**config.mk**
```make
export PLATFORM = asap7
export DESIGN_NAME = rle_job_scheduler
export DESIGN_NICKNAME = d
export VERILOG_FILES = /design/src/rtl/rle_job_scheduler.sv
export SDC_FILE = /design/constraint.sdc
export NUM_CORES = 1
export LEC_CHECK = 0
export BUFFER_PORTS_ARGS = -buffer_cell BUFx4_ASAP7_75t_R
export CORE_ASPECT_RATIO = 1.4
export CORE_MARGIN = 2.5
export CORE_UTILIZATION = 40
export CORNER = WC
export DETAILED_ROUTE_END_ITERATION = 10
export PLACE_DENSITY = 0.6
export SLEW_MARGIN = 20
export SYNTH_ARGS = -nofsm -noshare
export SYNTH_HDL_FRONTEND = slang
export SYNTH_SLANG_ARGS = --single-unit
```
**constraint.sdc**
```tcl
# times in ps, capacitances in fF
create_clock -name clk -period 1440 [get_ports clk]
set_input_delay 288 -clock clk [delete_from_list [all_inputs] [get_ports clk]]
set_output_delay 288 -clock clk [all_outputs]
set_load 5 [all_outputs]
```
**src/rtl/rle_job_scheduler.sv**
```systemverilog
// Front-end scheduler for the RLE compression engine: queues host jobs, runs them one at a
// time through the engine's start/done handshake, and returns per-job results with a watchdog.
module rle_job_scheduler #(
  parameter int DEPTH   = 4,
  parameter int TAG_W   = 4,
  parameter int TIMEOUT = 4096
) (
  input  logic                   clk,
  input  logic                   reset,
  input  logic                   job_valid,
  output logic                   job_ready,
  input  logic [31:0]            job_msg_addr,
  input  logic [31:0]            job_msg_size,
  input  logic [31:0]            job_rle_addr,
  input  logic [TAG_W-1:0]       job_tag,
  output logic                   rle_start,
  output logic [31:0]            rle_message_addr,
  output logic [31:0]            rle_message_size,
  output logic [31:0]            rle_rle_addr,
  input  logic                   rle_done,
  input  logic [31:0]            rle_size_in,
  output logic                   eng_rst,
  output logic                   res_valid,
  input  logic                   res_ready,
  output logic [TAG_W-1:0]       res_tag,
  output logic [31:0]            res_size,
  output logic                   res_err,
  output logic                   busy,
  output logic [$clog2(DEPTH):0] queue_count
);
  localparam int PW = $clog2(DEPTH);
  localparam int CW = PW + 1;
  localparam int WW = $clog2(TIMEOUT + 1);
  localparam logic [CW-1:0] FULL    = CW'(DEPTH);
  localparam logic [WW-1:0] WD_LAST = WW'(TIMEOUT - 1);

  typedef enum logic [2:0] {S_IDLE, S_LAUNCH, S_SETTLE, S_WAIT, S_FLUSH} state_e;

  typedef struct packed {
    logic [31:0]      msg_addr;
    logic [31:0]      msg_size;
    logic [31:0]      rle_addr;
    logic [TAG_W-1:0] tag;
  } job_t;

  typedef struct packed {
    logic [TAG_W-1:0] tag;
    logic [31:0]      size;
    logic             err;
  } res_t;

  job_t jq_mem [DEPTH];
  res_t rq_mem [DEPTH];

  state_e           state_q, state_d;
  logic [PW-1:0]    jq_wr_q, jq_rd_q, rq_wr_q, rq_rd_q;
  logic [CW-1:0]    jq_cnt_q, rq_cnt_q;
  logic [WW-1:0]    wd_q, wd_d;
  logic             flush_q, flush_d;
  logic [TAG_W-1:0] cur_tag_q, cur_tag_d;
  logic [31:0]      msg_addr_q, msg_addr_d, msg_size_q, msg_size_d, rle_addr_q, rle_addr_d;

  logic job_push, job_pop, res_push, res_pop;
  job_t job_in, head;
  res_t res_in, res_head;

  assign job_ready = (jq_cnt_q != FULL);
  assign job_push  = job_valid && job_ready;
  assign job_in    = '{msg_addr: job_msg_addr, msg_size: job_msg_size,
                       rle_addr: job_rle_addr, tag: job_tag};
  assign head      = jq_mem[jq_rd_q];
  assign res_head  = rq_mem[rq_rd_q];
  assign res_pop   = res_valid && res_ready;

  always_comb begin
    // NOTE: every signal gets a default before the case so no path leaves one unassigned (no latch).
    state_d    = state_q;
    wd_d       = wd_q;
    flush_d    = flush_q;
    cur_tag_d  = cur_tag_q;
    msg_addr_d = msg_addr_q;
    msg_size_d = msg_size_q;
    rle_addr_d = rle_addr_q;
    job_pop    = 1'b0;
    res_push   = 1'b0;
    res_in     = '0;
    case (state_q)
      S_IDLE: begin
        // Launch only with a free result slot, so the result FIFO can never overflow.
        if (jq_cnt_q != '0 && rq_cnt_q < FULL) begin
          job_pop   = 1'b1;
          cur_tag_d = head.tag;
          if (head.msg_size == '0) begin
            res_push   = 1'b1;
            res_in.tag = head.tag;
          end else begin
            msg_addr_d = head.msg_addr;
            msg_size_d = head.msg_size;
            rle_addr_d = head.rle_addr;
            state_d    = S_LAUNCH;
          end
        end
      end
      S_LAUNCH: state_d = S_SETTLE;
      S_SETTLE: begin
        // The engine's previous done is still high here; it is ignored.
        wd_d    = '0;
        state_d = S_WAIT;
      end
      S_WAIT: begin
        if (rle_done) begin
          res_push    = 1'b1;
          res_in.tag  = cur_tag_q;
          res_in.size = rle_size_in;
          state_d     = S_IDLE;
        end else if (wd_q == WD_LAST) begin
          flush_d = 1'b0;
          state_d = S_FLUSH;
        end else begin
          wd_d = wd_q + WW'(1);
        end
      end
      S_FLUSH: begin
        if (flush_q) begin
          res_push   = 1'b1;
          res_in.tag = cur_tag_q;
          res_in.err = 1'b1;
          state_d    = S_IDLE;
        end else begin
          flush_d = 1'b1;
        end
      end
      default: state_d = S_IDLE;
    endcase
  end

  // NOTE: non-blocking assignments so every register samples pre-edge values, independent of order.
  always_ff @(posedge clk or posedge reset) begin
    if (reset) begin
      state_q    <= S_IDLE;
      jq_wr_q    <= '0;
      jq_rd_q    <= '0;
      jq_cnt_q   <= '0;
      rq_wr_q    <= '0;
      rq_rd_q    <= '0;
      rq_cnt_q   <= '0;
      wd_q       <= '0;
      flush_q    <= 1'b0;
      cur_tag_q  <= '0;
      msg_addr_q <= '0;
      msg_size_q <= '0;
      rle_addr_q <= '0;
    end else begin
      state_q    <= state_d;
      wd_q       <= wd_d;
      flush_q    <= flush_d;
      cur_tag_q  <= cur_tag_d;
      msg_addr_q <= msg_addr_d;
      msg_size_q <= msg_size_d;
      rle_addr_q <= rle_addr_d;
      if (job_push) jq_wr_q <= jq_wr_q + PW'(1);
      if (job_pop)  jq_rd_q <= jq_rd_q + PW'(1);
      if (job_push != job_pop) jq_cnt_q <= job_push ? jq_cnt_q + CW'(1) : jq_cnt_q - CW'(1);
      if (res_push) rq_wr_q <= rq_wr_q + PW'(1);
      if (res_pop)  rq_rd_q <= rq_rd_q + PW'(1);
      if (res_push != res_pop) rq_cnt_q <= res_push ? rq_cnt_q + CW'(1) : rq_cnt_q - CW'(1);
    end
  end

  // NOTE: storage arrays carry no reset; the counters define validity and result outputs are masked when empty.
  always_ff @(posedge clk) begin
    if (job_push) jq_mem[jq_wr_q] <= job_in;
    if (res_push) rq_mem[rq_wr_q] <= res_in;
  end

  assign rle_start        = (state_q == S_LAUNCH);
  assign rle_message_addr = msg_addr_q;
  assign rle_message_size = msg_size_q;
  assign rle_rle_addr     = rle_addr_q;
  assign eng_rst          = reset | (state_q == S_FLUSH);
  assign res_valid        = (rq_cnt_q != '0);
  assign res_tag          = res_valid ? res_head.tag  : '0;
  assign res_size         = res_valid ? res_head.size : '0;
  assign res_err          = res_valid ? res_head.err  : 1'b0;
  assign busy             = (state_q != S_IDLE) || (jq_cnt_q != '0);
  assign queue_count      = jq_cnt_q;

endmodule
```
**asap7_excerpts/config.mk**
```make
# Excerpt of asap7/config.mk
# A value set with ?= is a default, which the design's own settings replace.
export DONT_USE_CELLS          = *x1p*_ASAP7* *xp*_ASAP7*
export DONT_USE_CELLS          += SDF* ICG*
export IO_PLACER_H             ?= M4
export IO_PLACER_V             ?= M5
export PLACE_DENSITY ?= 0.60
export MIN_ROUTING_LAYER       ?= M2
export MIN_CLK_ROUTING_LAYER   ?= M4
export MAX_ROUTING_LAYER       ?= M7
```
**asap7_excerpts/tech.lef**
```lef
# Excerpt of asap7/lef/asap7_tech_1x_201209.lef
LAYER M2
  TYPE ROUTING ;
  DIRECTION HORIZONTAL ;
  WIDTH 0.018 ;
  PITCH 0.045 0.036 ;
END M2
LAYER M3
  TYPE ROUTING ;
  DIRECTION VERTICAL ;
  PITCH 0.036 ;
  WIDTH 0.018 ;
END M3
LAYER M4
  TYPE ROUTING ;
  DIRECTION HORIZONTAL ;
  PITCH 0.048 ;
  WIDTH 0.024 ;
END M4
LAYER M5
  TYPE ROUTING ;
  DIRECTION VERTICAL ;
  PITCH 0.048 ;
  WIDTH 0.024 ;
END M5
LAYER M6
  TYPE ROUTING ;
  DIRECTION HORIZONTAL ;
  PITCH 0.064 ;
  WIDTH 0.032 ;
END M6
LAYER M7
  TYPE ROUTING ;
  DIRECTION VERTICAL ;
  PITCH 0.064 ;
  WIDTH 0.032 ;
  TYPE ROUTING ;
  DIRECTION VERTICAL ;
END M7
# Excerpt of asap7/lef/asap7sc7p5t_28_R_1x_220121a.lef
SITE asap7sc7p5t
  CLASS CORE ;
  SIZE 0.054 BY 0.270 ;
END asap7sc7p5t
```
**asap7_excerpts/setRC.tcl**
```tcl
# Excerpt of asap7/setRC.tcl
# kohm/um and fF/um, for estimates until the routed wires are extracted.
set_layer_rc -layer M2 -resistance 4.62311E-02 -capacitance 1.84542E-01
set_layer_rc -layer M3 -resistance 3.63251E-02 -capacitance 1.53955E-01
set_layer_rc -layer M4 -resistance 2.03083E-02 -capacitance 1.89434E-01
set_layer_rc -layer M5 -resistance 1.93005E-02 -capacitance 1.71593E-01
set_layer_rc -layer M6 -resistance 1.18619E-02 -capacitance 1.76146E-01
set_layer_rc -layer M7 -resistance 1.25311E-02 -capacitance 1.47030E-01
set_wire_rc -signal -resistance 3.23151E-02 -capacitance 1.73323E-01
set_wire_rc -clock -resistance 5.13971E-02 -capacitance 1.44549E-01
```
**asap7_excerpts/cells.lib**
```liberty
/* Excerpt of the cell library that the flow read, with its values unchanged. Cells: for some kinds
   of gate, the type with the most total area after synthesis (run 1). Some cells of the worst setup
   path after layout (run 1) are included. Delay tables are given for some arcs of that path, cut to
   the rows and columns near its slews and loads. Where several tables fit an arc's edges, the
   slowest sets its delay; tables that set no delay on this path are left out. The other tables are
   samples, cut to their first index points. Units and nominal conditions, the same in each file,
   are given once. Everything else is left out. */
/* asap7/lib/NLDM/asap7sc7p5t_AO_RVT_SS_nldm_211120.lib.gz */
library (asap7sc7p5t_AO_RVT_SS_nldm_211120) {
  delay_model : table_lookup;
  capacitive_load_unit (1,ff);
  leakage_power_unit : "1pW";
  time_unit : "1ps";
  voltage_unit : "1V";
  nom_temperature : 100;
  nom_voltage : 0.63;
  operating_conditions (PVT_0P63V_100C) {
    process : 1;
    temperature : 100;
    voltage : 0.63;
  }
  cell (AO21x1_ASAP7_75t_R) {
    area : 0.08748;
    leakage_power () {
      value : 1595.57;
    }
    pin (Y) {
      direction : output;
      function : "(A1 * A2) + (B)";
    }
    pin (A1) {
      direction : input;
      capacitance : 0.514506;
    }
    pin (A2) {
      direction : input;
      capacitance : 0.528252;
    }
    pin (B) {
      direction : input;
      capacitance : 0.529141;
    }
  }
}
/* asap7/lib/NLDM/asap7sc7p5t_INVBUF_RVT_SS_nldm_220122.lib.gz */
library (asap7sc7p5t_INVBUF_RVT_SS_nldm_211120) {
  lu_table_template (delay_template_7x7_x1) {
    variable_1 : input_net_transition;
    variable_2 : total_output_net_capacitance;
  }
  cell (BUFx2_ASAP7_75t_R) {
    area : 0.0729;
    pin (Y) {
      direction : output;
      function : "A";
      timing () {
        related_pin : "A";
        timing_sense : positive_unate;
        timing_type : combinational;
        cell_rise (delay_template_7x7_x1) {
          index_1 ("80, 160, 320");
          index_2 ("5.76, 11.52, 23.04");
          values ( \
            "62.1418, 80.8792, 117.768", \
            "76.5867, 95.437, 132.318", \
            "96.8407, 115.442, 152.355" \
          );
        }
      }
    }
    pin (A) {
      direction : input;
      capacitance : 0.5065;
    }
  }
  cell (BUFx4_ASAP7_75t_R) {
    area : 0.10206;
    pin (Y) {
      direction : output;
      function : "A";
      timing () {
        related_pin : "A";
        timing_sense : positive_unate;
        timing_type : combinational;
        cell_fall (delay_template_7x7_x1) {
          index_1 ("10, 20");
          index_2 ("2.88, 5.76");
          values ( \
            "41.3493, 46.899", \
            "44.8485, 50.4083" \
          );
        }
      }
    }
    pin (A) {
      direction : input;
      capacitance : 0.511385;
    }
  }
  cell (INVx2_ASAP7_75t_R) {
    area : 0.05832;
    pin (Y) {
      direction : output;
      function : "!A";
      timing () {
        related_pin : "A";
        timing_sense : negative_unate;
        timing_type : combinational;
        cell_fall (delay_template_7x7_x1) {
          index_1 ("80, 160");
          index_2 ("23.04, 46.08");
          values ( \
            "88.9141, 143.928", \
            "119.386, 175.811" \
          );
        }
      }
    }
    pin (A) {
      direction : input;
      capacitance : 1.10936;
    }
  }
}
/* asap7/lib/NLDM/asap7sc7p5t_OA_RVT_SS_nldm_211120.lib.gz */
library (asap7sc7p5t_OA_RVT_SS_nldm_211120) {
  lu_table_template (delay_template_7x7_x1) {
    variable_1 : input_net_transition;
    variable_2 : total_output_net_capacitance;
  }
  cell (OA211x2_ASAP7_75t_R) {
    area : 0.11664;
    pin (Y) {
      direction : output;
      function : "(A1 * B * C) + (A2 * B * C)";
      timing () {
        related_pin : "C";
        timing_sense : positive_unate;
        timing_type : combinational;
        when : "(A1 * A2 * B)";
        cell_fall (delay_template_7x7_x1) {
          index_1 ("160, 320");
          index_2 ("1.44, 2.88");
          values ( \
            "109.168, 115.834", \
            "146.833, 154.321" \
          );
        }
      }
    }
    pin (A1) {
      direction : input;
      capacitance : 0.452518;
    }
    pin (A2) {
      direction : input;
      capacitance : 0.481403;
    }
    pin (B) {
      direction : input;
      capacitance : 0.364942;
    }
    pin (C) {
      direction : input;
      capacitance : 0.375156;
    }
  }
  cell (OA21x2_ASAP7_75t_R) {
    area : 0.10206;
    pin (Y) {
      direction : output;
      function : "(A1 * B) + (A2 * B)";
      timing () {
        related_pin : "A1";
        timing_sense : positive_unate;
        timing_type : combinational;
        cell_fall (delay_template_7x7_x1) {
          index_1 ("20, 40, 80");
          index_2 ("1.44, 2.88");
          values ( \
            "39.8877, 45.1951", \
            "44.634, 49.9064", \
            "52.34, 57.9114" \
          );
        }
      }
    }
    pin (A1) {
      direction : input;
      capacitance : 0.513005;
    }
    pin (A2) {
      direction : input;
      capacitance : 0.542924;
    }
    pin (B) {
      direction : input;
      capacitance : 0.531608;
    }
  }
}
/* asap7/lib/NLDM/asap7sc7p5t_SEQ_RVT_SS_nldm_220123.lib */
library (asap7sc7p5t_SEQ_RVT_SS_nldm_220123) {
  lu_table_template (delay_template_7x7) {
    variable_1 : input_net_transition;
    variable_2 : total_output_net_capacitance;
  }
  power_lut_template (passive_power_template_7x1) {
    variable_1 : input_transition_time;
  }
  cell (DFFASRHQNx1_ASAP7_75t_R) {
    area : 0.37908;
    pin (QN) {
      direction : output;
      function : "IQN";
      timing () {
        related_pin : "CLK";
        timing_sense : non_unate;
        timing_type : rising_edge;
        cell_rise (delay_template_7x7) {
          index_1 ("20, 40, 80");
          index_2 ("5.76, 11.52, 23.04");
          values ( \
            "124.919, 163.711, 237.961", \
            "131.846, 170.7, 245.036", \
            "142.748, 181.592, 255.913" \
          );
        }
      }
    }
    pin (CLK) {
      direction : input;
      capacitance : 0.433982;
    }
    pin (D) {
      direction : input;
      capacitance : 0.527811;
    }
    pin (RESETN) {
      direction : input;
      capacitance : 0.704025;
    }
    pin (SETN) {
      direction : input;
      capacitance : 1.02641;
    }
    ff (IQN,IQNN) {
      clear : "!SETN";
      clocked_on : "CLK";
      next_state : "!D";
      preset : "!RESETN";
    }
  }
  cell (DFFHQNx1_ASAP7_75t_R) {
    area : 0.2916;
    leakage_power () {
      value : 3148.24;
    }
    pin (QN) {
      direction : output;
      function : "IQN";
    }
    pin (CLK) {
      direction : input;
      capacitance : 0.446638;
      internal_power () {
        when : "(!D * !QN)";
        fall_power (passive_power_template_7x1) {
          index_1 ("5, 10");
          values ( \
            "0.451302, 0.449199" \
          );
        }
      }
    }
    pin (D) {
      direction : input;
      capacitance : 0.524726;
    }
    ff (IQN,IQNN) {
      clocked_on : "CLK";
      next_state : "!D";
    }
  }
}
/* asap7/lib/NLDM/asap7sc7p5t_SIMPLE_RVT_SS_nldm_211120.lib.gz */
library (asap7sc7p5t_SIMPLE_RVT_SS_nldm_211120) {
  cell (NOR2x1_ASAP7_75t_R) {
    area : 0.08748;
    leakage_power () {
      value : 1352.53;
    }
    pin (Y) {
      direction : output;
      function : "(!A * !B)";
    }
    pin (A) {
      direction : input;
      capacitance : 0.940205;
    }
    pin (B) {
      direction : input;
      capacitance : 0.955654;
    }
  }
}
```
## The excerpt's cells in the synthesized netlist (run 1)

Instances and area:

| cell | number | area of all instances (µm²) |
|---|---|---|
| DFFHQNx1 | 548 | 159.797 |
| DFFASRHQNx1 | 131 | 49.659 |
| AO21x1 | 560 | 48.989 |
| NOR2x1 | 410 | 35.867 |
| OA211x2 | 261 | 30.443 |
| BUFx2 | 228 | 16.621 |
| OA21x2 | 158 | 16.125 |
| INVx2 | 1 | 0.058 |
| other types (23) | 1135 | 84.068 |
| total | 3432 | 441.628 |

## Cell delays on the worst setup path of the routed design (run 1)

With extracted wires. A load is pins plus wire; the timer also models wire resistance, so a delay can differ from the table's value at that load.

| start of the path | value |
|---|---|
| kind | register -> output |
| clock arrival at the launching flip-flop | 138.4 ps |

Arcs:

| cell | arc | edge in and out | input wire delay (ps) | input transition (ps) | fanout | load capacitance (fF) | arc delay (ps) |
|---|---|---|---|---|---|---|---|
| DFFASRHQNx1 | CLK->QN | rise->rise | 0.0 | 23.5 | 18 | 12.73 | 171.3 |
| BUFx2 | A->Y | rise->rise | 0.6 | 204.1 | 22 | 16.19 | 113.8 |
| INVx2 | A->Y | rise->fall | 1.6 | 129.7 | 37 | 26.82 | 114.7 |
| OA211x2 | C->Y | fall->fall | 6.7 | 161.4 | 1 | 0.64 | 105.8 |
| OA21x2 | A1->Y | fall->fall | 0.1 | 24.9 | 1 | 1.03 | 39.5 |
| BUFx4 | A->Y | fall->fall | 0.1 | 17.7 | 1 | 5.63 | 48.9 |

| at the end point | value |
|---|---|
| data arrival time | 742.6 ps |
| data required time | 1152.0 ps |
| setup slack | 409.4 ps |

==> flow_metrics.tcl, run 1 <==
set metrics [dict create \
    tritoncts "built" \
    yosysWarnings 1 \
    p_switching_mw 0.8941 \
    skew_ps 14.46 \
    post-place-ws_ps 496.8 \
    syn2layout_area_growth_pct 10.96 \
    yosys-top-cells-count "AO21x1 (560), DFFHQNx1 (548), INVx1 (445), NOR2x1 (410), NAND2x1 (274)" \
    p_int_mw 1.626 \
    ys_async_sr_fraction 0.1929 \
    grt.overflow.total 0 \
    gp_congestion 0.5465 \
    cts_setup_buffers 0 \
    postCtsHoldBufs 0 \
    initial_core_util 0.4053 \
    die_area_um2 1466 \
    synth_top_area_share 0.3618 \
    maxCapViolCount 0 \
    port_buffers 277 \
    layout-drive-gt1-share 0.2404 \
    cp_num_buf_inv 3 \
    run_status "finished clean" \
    syn_inst 3432 \
    relSlewSlack 0.2306 \
    vias 28810 \
    die_w_um 33.08 \
    leakage_nw 5349 \
    yosysMostFrequentCell "AO21x1" \
    grt_util_all_layers 0.08026 \
    rsz0062_at_grt "no" \
    fillers 5800 \
    fin_nets 3814 \
    comb_power_share 0.483 \
    worst_slack_ps 409.4 \
    power.share.switching 0.3540 \
    insertion_delay_ps 138 \
    cts_resized 0 \
    yosys.area.top_type "DFFHQNx1" \
    ys_seq_elements 679 \
    clock_sinks 679 \
    cts_max_level 2 \
    min_period_ps 1031 \
    die_y_um 44.32 \
    critPathArrivalTime_ps 743 \
    slowest_delay_ps 171 \
    setup_viol 0 \
    crit_required_ps 1152 \
    fp-row-count 144 \
    pwr-share-clk 0.126 \
    power_frac_seq 0.391 \
    finalHoldViolCount 0 \
    crit_path_cell_trace "BUFx2, INVx2, OA211x2, OA21x2, BUFx4" \
    final_max_slew_viol_count 0 \
    wl_m3_um 4467 \
    post-dp-hpwl_um 6468 \
    path_class "reg -> out" \
    wl_per_cell_um 2.482 \
    yosysSeqAreaShare 0.4743 \
    netlist_area_um2 441.6 \
    critPathCaptureType "output pin" \
    grt_pass1_vias 25460 \
    final-seq-area_um2 209.5 \
    clk_pin_slew_ps 24 \
    crit_fanout 37 \
    wl_m4_um 1069 \
    worst_pin_slew_ps 246.2 \
    postRouteAntennaNets 0 \
    cts_made_buffers 38 \
    drc 0 \
    insertedDiodeCount 0 \
    hold_path_class "reg -> reg" \
    fin_setup_tns_ps 0 \
    wirelength_um 10090 \
    vias_per_cell 7.084 \
    fin_util 0.4497 \
    avgSynthCellArea_um2 0.1287 \
    drtIter0Drc 614 \
    p_per_area_nw_per_um2 5154 \
    crit_family "buffers and inverters" \
    root_buffer "BUFx8" \
    grt_pass1_wl_um 14970 \
    m2Wirelength_um 4294 \
    ctsLongestPathBuffers 3 \
    vdd_drop_max_v 0.001969 \
    fin_crit_sh 0.7157 \
    synth-main-ff-cell "DFFHQNx1" \
    boundaryPins 278 \
    crit_path_top_delay_cell "DFFASRHQNx1" \
    synth.distinct_cells 31 \
    synthTopCellsByArea "DFFHQNx1 (36%), DFFASRHQNx1 (11%), AO21x1 (11%)" \
    dr.pass1.iters 4 \
    fmax_mhz 970.3 \
    grt_max_degree 92 \
    startpoint_type "flop" \
    fp.coreArea_um2 1090 \
    multi_input_area_um2 193.0 \
]
[state kept, by name, indices dropped and copies added, names as in the netlist, 3 cells and up]
signal	flops
wd_q	13
rle_message_addr	32
jq_mem	400
cur_tag_q	4
rle_message_size	32
rle_rle_addr	32
rq_cnt_q	3
rq_mem	148
queue_count	3
state_q	3
[cell families after synthesis]
| family | Yosys count | share of synthesized area |
|---|---|---|
| AO/OA/AOI/OAI | 1023 | 0.2284 |
| XOR/XNOR | 16 | 0.005810 |
| buffers and inverters | 699 | 0.08871 |
| flip-flops | 679 | 0.4743 |
| other | 1 | 0.00009904 |
| AND/OR/NAND/NOR | 1014 | 0.2027 |
[stage by stage]
stage / power, mW / area, um^2 / hold WS, ps / cells
3_3_place_gp: 2.213 / 470.4 / 79.88 / 3984
3_5_place_dp: 2.217 / 470.4 / 80.27 / 3984
6_report: 2.526 / 490.0 / 80.94 / 4067
5_1_grt: 2.629 / 490.0 / 84.87 / 4067
2_1_floorplan: 2.003 / 447.3 / 77.51 / 3562
4_1_cts: 2.532 / 485.8 / 80.39 / 4053
[power by group through the flow]
stage	clock (mW)	combinational (mW)	sequential, mW
4_1_cts	0.325	1.22	0.988
6_report	0.319	1.22	0.986
5_1_grt	0.337	1.29	1.00
2_1_floorplan	0	1.02	0.986
3_3_place_gp	0	1.21	1.00
3_5_place_dp	0	1.22	1.00
[worst reg2reg max path, stage delays in order (launching register included)]
cell and delay [ps]:
DFFASRHQNx1 107, BUFx5 117, NAND2x1 52, OA211x2 64, OR4x1 68, OR5x1 75
OR4x1 110, NAND2x1 134, BUFx6f 98, OR3x1 70, OA21x2 31
[routing by layer]
layer  part of all wire  GRT usage
M5                0.026    0.01510
M6                    0          0
M3                 0.44     0.1514
M4                 0.11    0.03484
M7                    0          0
M2                 0.43     0.1908
[area by class of cell]
type / count / share of cell area
clock inverter: 7 / 0.001250
tap: 361 / 0.02148
multi-input combinational: 2053 / 0.3938
clock buffer: 62 / 0.03026
inverter: 446 / 0.04005
sequential: 679 / 0.4274
timing repair buffer: 328 / 0.07409
tie: 131 / 0.01169
[path summary, 6_finish.rpt]
check | start | end | slack, ps | cells past startpoint
setup / recovery | rq_rd_q[1]$_DFFE_PP0P_ | res_size[9] | 409 | 5
hold / removal | rq_mem[0][0]$_DFFE_PP_ | rq_mem[0][0]$_DFFE_PP_ | 81 | 1
setup reg to reg | jq_rd_q[0]$_DFFE_PP0P_ | rle_rle_addr[12]$_DFFE_PP0P_ | 477 | 10
hold reg to reg | rq_mem[0][0]$_DFFE_PP_ | rq_mem[0][0]$_DFFE_PP_ | 81 | 1
max in group asynchronous | reset | rle_rle_addr[20]$_DFFE_PP0P_ | 996 | 5
min in group asynchronous | reset | rle_rle_addr[6]$_DFFE_PP0P_ | 215 | 2
[cells in the final DEF (no fill, tap or decap), types with 2 or more instances in the layout]
cell,Yosys,final
AND2x2,28,28
AND3x1,147,147
AND4x1,4,4
AO21x1,560,560
AOI21x1,21,21
BUFx10,0,4
BUFx16f,0,46
BUFx2,228,18
BUFx3,12,9
BUFx4,0,277
BUFx4f,1,6
BUFx5,0,16
BUFx6f,11,5
BUFx8,0,7
DFFASRHQNx1,131,131
DFFHQNx1,548,548
INVx1,445,442
INVx2,1,3
INVx3,0,4
INVx4,0,2
NAND2x1,274,274
NOR2x1,410,410
OA211x2,261,261
OA21x2,158,158
OA22x2,4,4
OAI21x1,16,16
OR2x2,20,20
OR2x6,3,3
OR3x1,101,101
OR4x1,20,20
OR5x1,7,7
TIEHIx1,1,131
XNOR2x2,12,12
XOR2x2,4,4
No activity file was read; power rests on OpenSTA's default activity.
==> inputs of run 2 (changes only) <==
--- a/config.mk
+++ b/config.mk
@@ -5,13 +5,14 @@
 export SDC_FILE = /design/constraint.sdc
 export NUM_CORES = 1
 export LEC_CHECK = 0
+export ABC_AREA = 1
 export BUFFER_PORTS_ARGS = -buffer_cell BUFx4_ASAP7_75t_R
 export CORE_ASPECT_RATIO = 1.4
 export CORE_MARGIN = 2.5
 export CORE_UTILIZATION = 40
 export CORNER = WC
 export DETAILED_ROUTE_END_ITERATION = 10
-export PLACE_DENSITY = 0.6
+export PLACE_DENSITY = 0.62
 export SLEW_MARGIN = 20
 export SYNTH_ARGS = -nofsm -noshare
 export SYNTH_HDL_FRONTEND = slang
==> constraint.sdc (replaced) <==
# times in ps, capacitances in fF
create_clock -name clk -period 870 [get_ports clk]
set_input_delay 174 -clock clk [delete_from_list [all_inputs] [get_ports clk]]
set_output_delay 174 -clock clk [all_outputs]
set_load 5 [all_outputs]
==> run 2 against run 1 <==
Effect of this change:
- non-clock buffer count is 35 higher
- final cell count hardly changed
- utilization is 0.13 points lower
- combinational power is 70% higher
- register-to-register slack worse by 440 ps
==> flow_metrics.tcl, run 2 <==
set metrics [dict create \
    run_status "finished clean" \
    largest_register "jq_mem" \
    synth_top_area_share 0.3550 \
    grt_pass1_vias 25790 \
    cts_setup_buffers 0 \
    final_max_slew_viol_count 0 \
    skew_ps 15.70 \
    insertedDiodeCount 0 \
    postRouteAntennaNets 0 \
    crit_path_cell_trace "BUFx6f, BUFx6f, OAI21x1, NOR2x1, NOR2x1, NOR2x1, NAND2x1, NOR2x1, NAND2x1, NOR2x1, AOI21x1, NOR2x2, BUFx3, AO21x1, OAI21x1" \
    critPathArrivalTime_ps 939 \
    final_common_cell "AO21x1" \
    fp-row-count 146 \
    tritoncts "built" \
    cp_num_buf_inv 3 \
    rsz0062_at_grt "no" \
    maxCapViolCount 0 \
    min_period_ps 835.5 \
    layout-drive-gt1-share 0.1303 \
    largest_register_ffs 400 \
    cts_resized 0 \
    finalHoldViolCount 0 \
    insertion_delay_ps 139 \
    fin_nets 3807 \
    yosysWarnings 1 \
    startpoint_type "flop" \
    ys_async_sr_fraction 0.1929 \
    postCtsHoldBufs 0 \
    fmax_mhz 1197 \
    hold_path_class "in -> async" \
    grt_util_all_layers 0.07669 \
    crit_required_ps 973 \
    wl_per_cell_um 2.424 \
    postPlaceCellArea_um2 482.3 \
    fp.coreArea_um2 1115 \
    cts_max_level 2 \
    port_buffers 277 \
    crit_path_top_delay_cell "DFFASRHQNx1" \
    yosysSeqAreaShare 0.4654 \
    timing.critical_path.mode_cell "NOR2x1" \
    syn2layout_area_growth_pct 11.14 \
    yosysMostFrequentCell "AO21x1" \
    slowest_delay_ps 121 \
    reg_top3 "jq_mem: 400 flops, rq_mem: 148 flops" \
    clock_sinks 679 \
    netlist_area_um2 450.1 \
    grt_max_degree 80 \
    root_buffer "BUFx8" \
    drtIter0Drc 581 \
    initial_core_util 0.4035 \
    grt_pass1_wl_um 14830 \
    p_per_area_nw_per_um2 8481 \
    die_w_um 33.35 \
    avgSynthCellArea_um2 0.1328 \
    total_power_mw 4.242 \
    fin_crit_sh 0.9604 \
    die_y_um 44.69 \
    cts_made_buffers 39 \
    yosys.area.top_type "DFFHQNx1" \
    leakage_nw 5347 \
    vdd_drop_max_v 0.003077 \
    vias_per_cell 7.096 \
    yosys-top-cells-count "AO21x1 (824), NOR2x1 (790), DFFHQNx1 (548), NAND2x1 (233), BUFx2 (214)" \
    synth.distinct_cells 33 \
    stdcell_area_um2 500.2 \
    vias 28850 \
    crit_family "simple AND/OR/NAND/NOR gates" \
    gp_congestion 0.5399 \
    dr.pass1.iters 4 \
    drc 0 \
    boundaryPins 278 \
    placedCellCount 3986 \
    critPathCaptureType "flop" \
    layout.cells.non_filler 4066 \
    die_area_um2 1490 \
    ctsLongestPathBuffers 3 \
    worst_pin_slew_ps 242.6 \
    grt.overflow.total 0 \
    ys_seq_elements 679 \
    clk_pin_slew_ps 24 \
    wirelength_um 9858 \
    crit_fanout 40 \
    synthTopCellsByArea "DFFHQNx1 (36%), AO21x1 (16%), NOR2x1 (15%)" \
    fin_setup_tns_ps 0 \
    post-dp-hpwl_um 6711 \
    synth-main-ff-cell "DFFHQNx1" \
    relSlewSlack 0.2417 \
    mostFrequentLayoutCells "AO21x1 (824), NOR2x1 (790), DFFHQNx1 (548)" \
    syn_inst 3388 \
    setup_viol 0 \
    path_class "reg -> reg" \
]
[run 2: changes by cell type after synthesis, moves of 63 or more]
cell and delta:
AND3x1 -109, INVx1 -271, OA211x2 -261, NOR2x1 +380, AOI21x1 +86, OR3x1 -97, OAI21x1 +133, AO21x1 +264
AO32x1 +63, OA21x2 -155
[run 2: power by group]
group / internal [mW] / switching (mW)
Clock: 0.286 / 0.253
Combinational: 0.949 / 1.11
Sequential: 1.37 / 0.265
Total: 2.60 / 1.63
[run 2: routing by layer]
layer / routed length [um] / track usage
M2: 4341 / 0.1894
M3: 4333 / 0.1426
M4: 908 / 0.02775
M5: 275 / 0.01563
M6: 0 / 0
M7: 0 / 0
[run 2: cell type report]
class,instances,area [um^2]
Clock inverter,7,0.6124
Timing Repair Buffer,363,38.29
Inverter,176,8.048
Clock buffer,64,15.31
Tie cell,131,5.730
Sequential cell,679,209.5
Multi-Input combinational cell,2280,212.1
Fill cell,5643,615.2
Tap cell,366,10.67
[run 2: through the flow]
stage / hold slack, ps / util / setup slack [ps]
after floorplan: 80.67 / - / 98.65
after global placement: 83.85 / 0.4321 / 57.24
after detailed placement: 84.94 / 0.4324 / 53.90
after CTS: 64.54 / 0.4466 / 45.28
after global routing: 64.67 / 0.4484 / 2.820
final: 71.57 / 0.4484 / 34.47
[run 2: logic make-up after synthesis]
family / share of synthesized area
xor gates and xnor gates: 0.006414
buffers and inverters: 0.06327
DFF: 0.4654
AOI/OAI and AO/OA: 0.2506
and+or+nand+nor: 0.2142
other: 0.00009718
[run 2: final timing paths]
path                                   startpoint                                to  slack (ps)  depth (start not counted)
max in group asynchronous                   reset  rle_message_addr[18]$_DFFE_PP0P_         606                          3
min reg2reg                  wd_q[10]$_DFFE_PP0P_              wd_q[10]$_DFFE_PP0P_          84                          1
max                        jq_rd_q[1]$_DFFE_PP0P_            rq_mem[0][0]$_DFFE_PP_          34                         15
min                                         reset            rq_wr_q[1]$_DFFE_PP0P_          72                          2
min in group clk                 job_rle_addr[23]           jq_mem[1][27]$_DFFE_PP_          81                          2
max reg2reg                jq_rd_q[1]$_DFFE_PP0P_            rq_mem[0][0]$_DFFE_PP_          34                         15
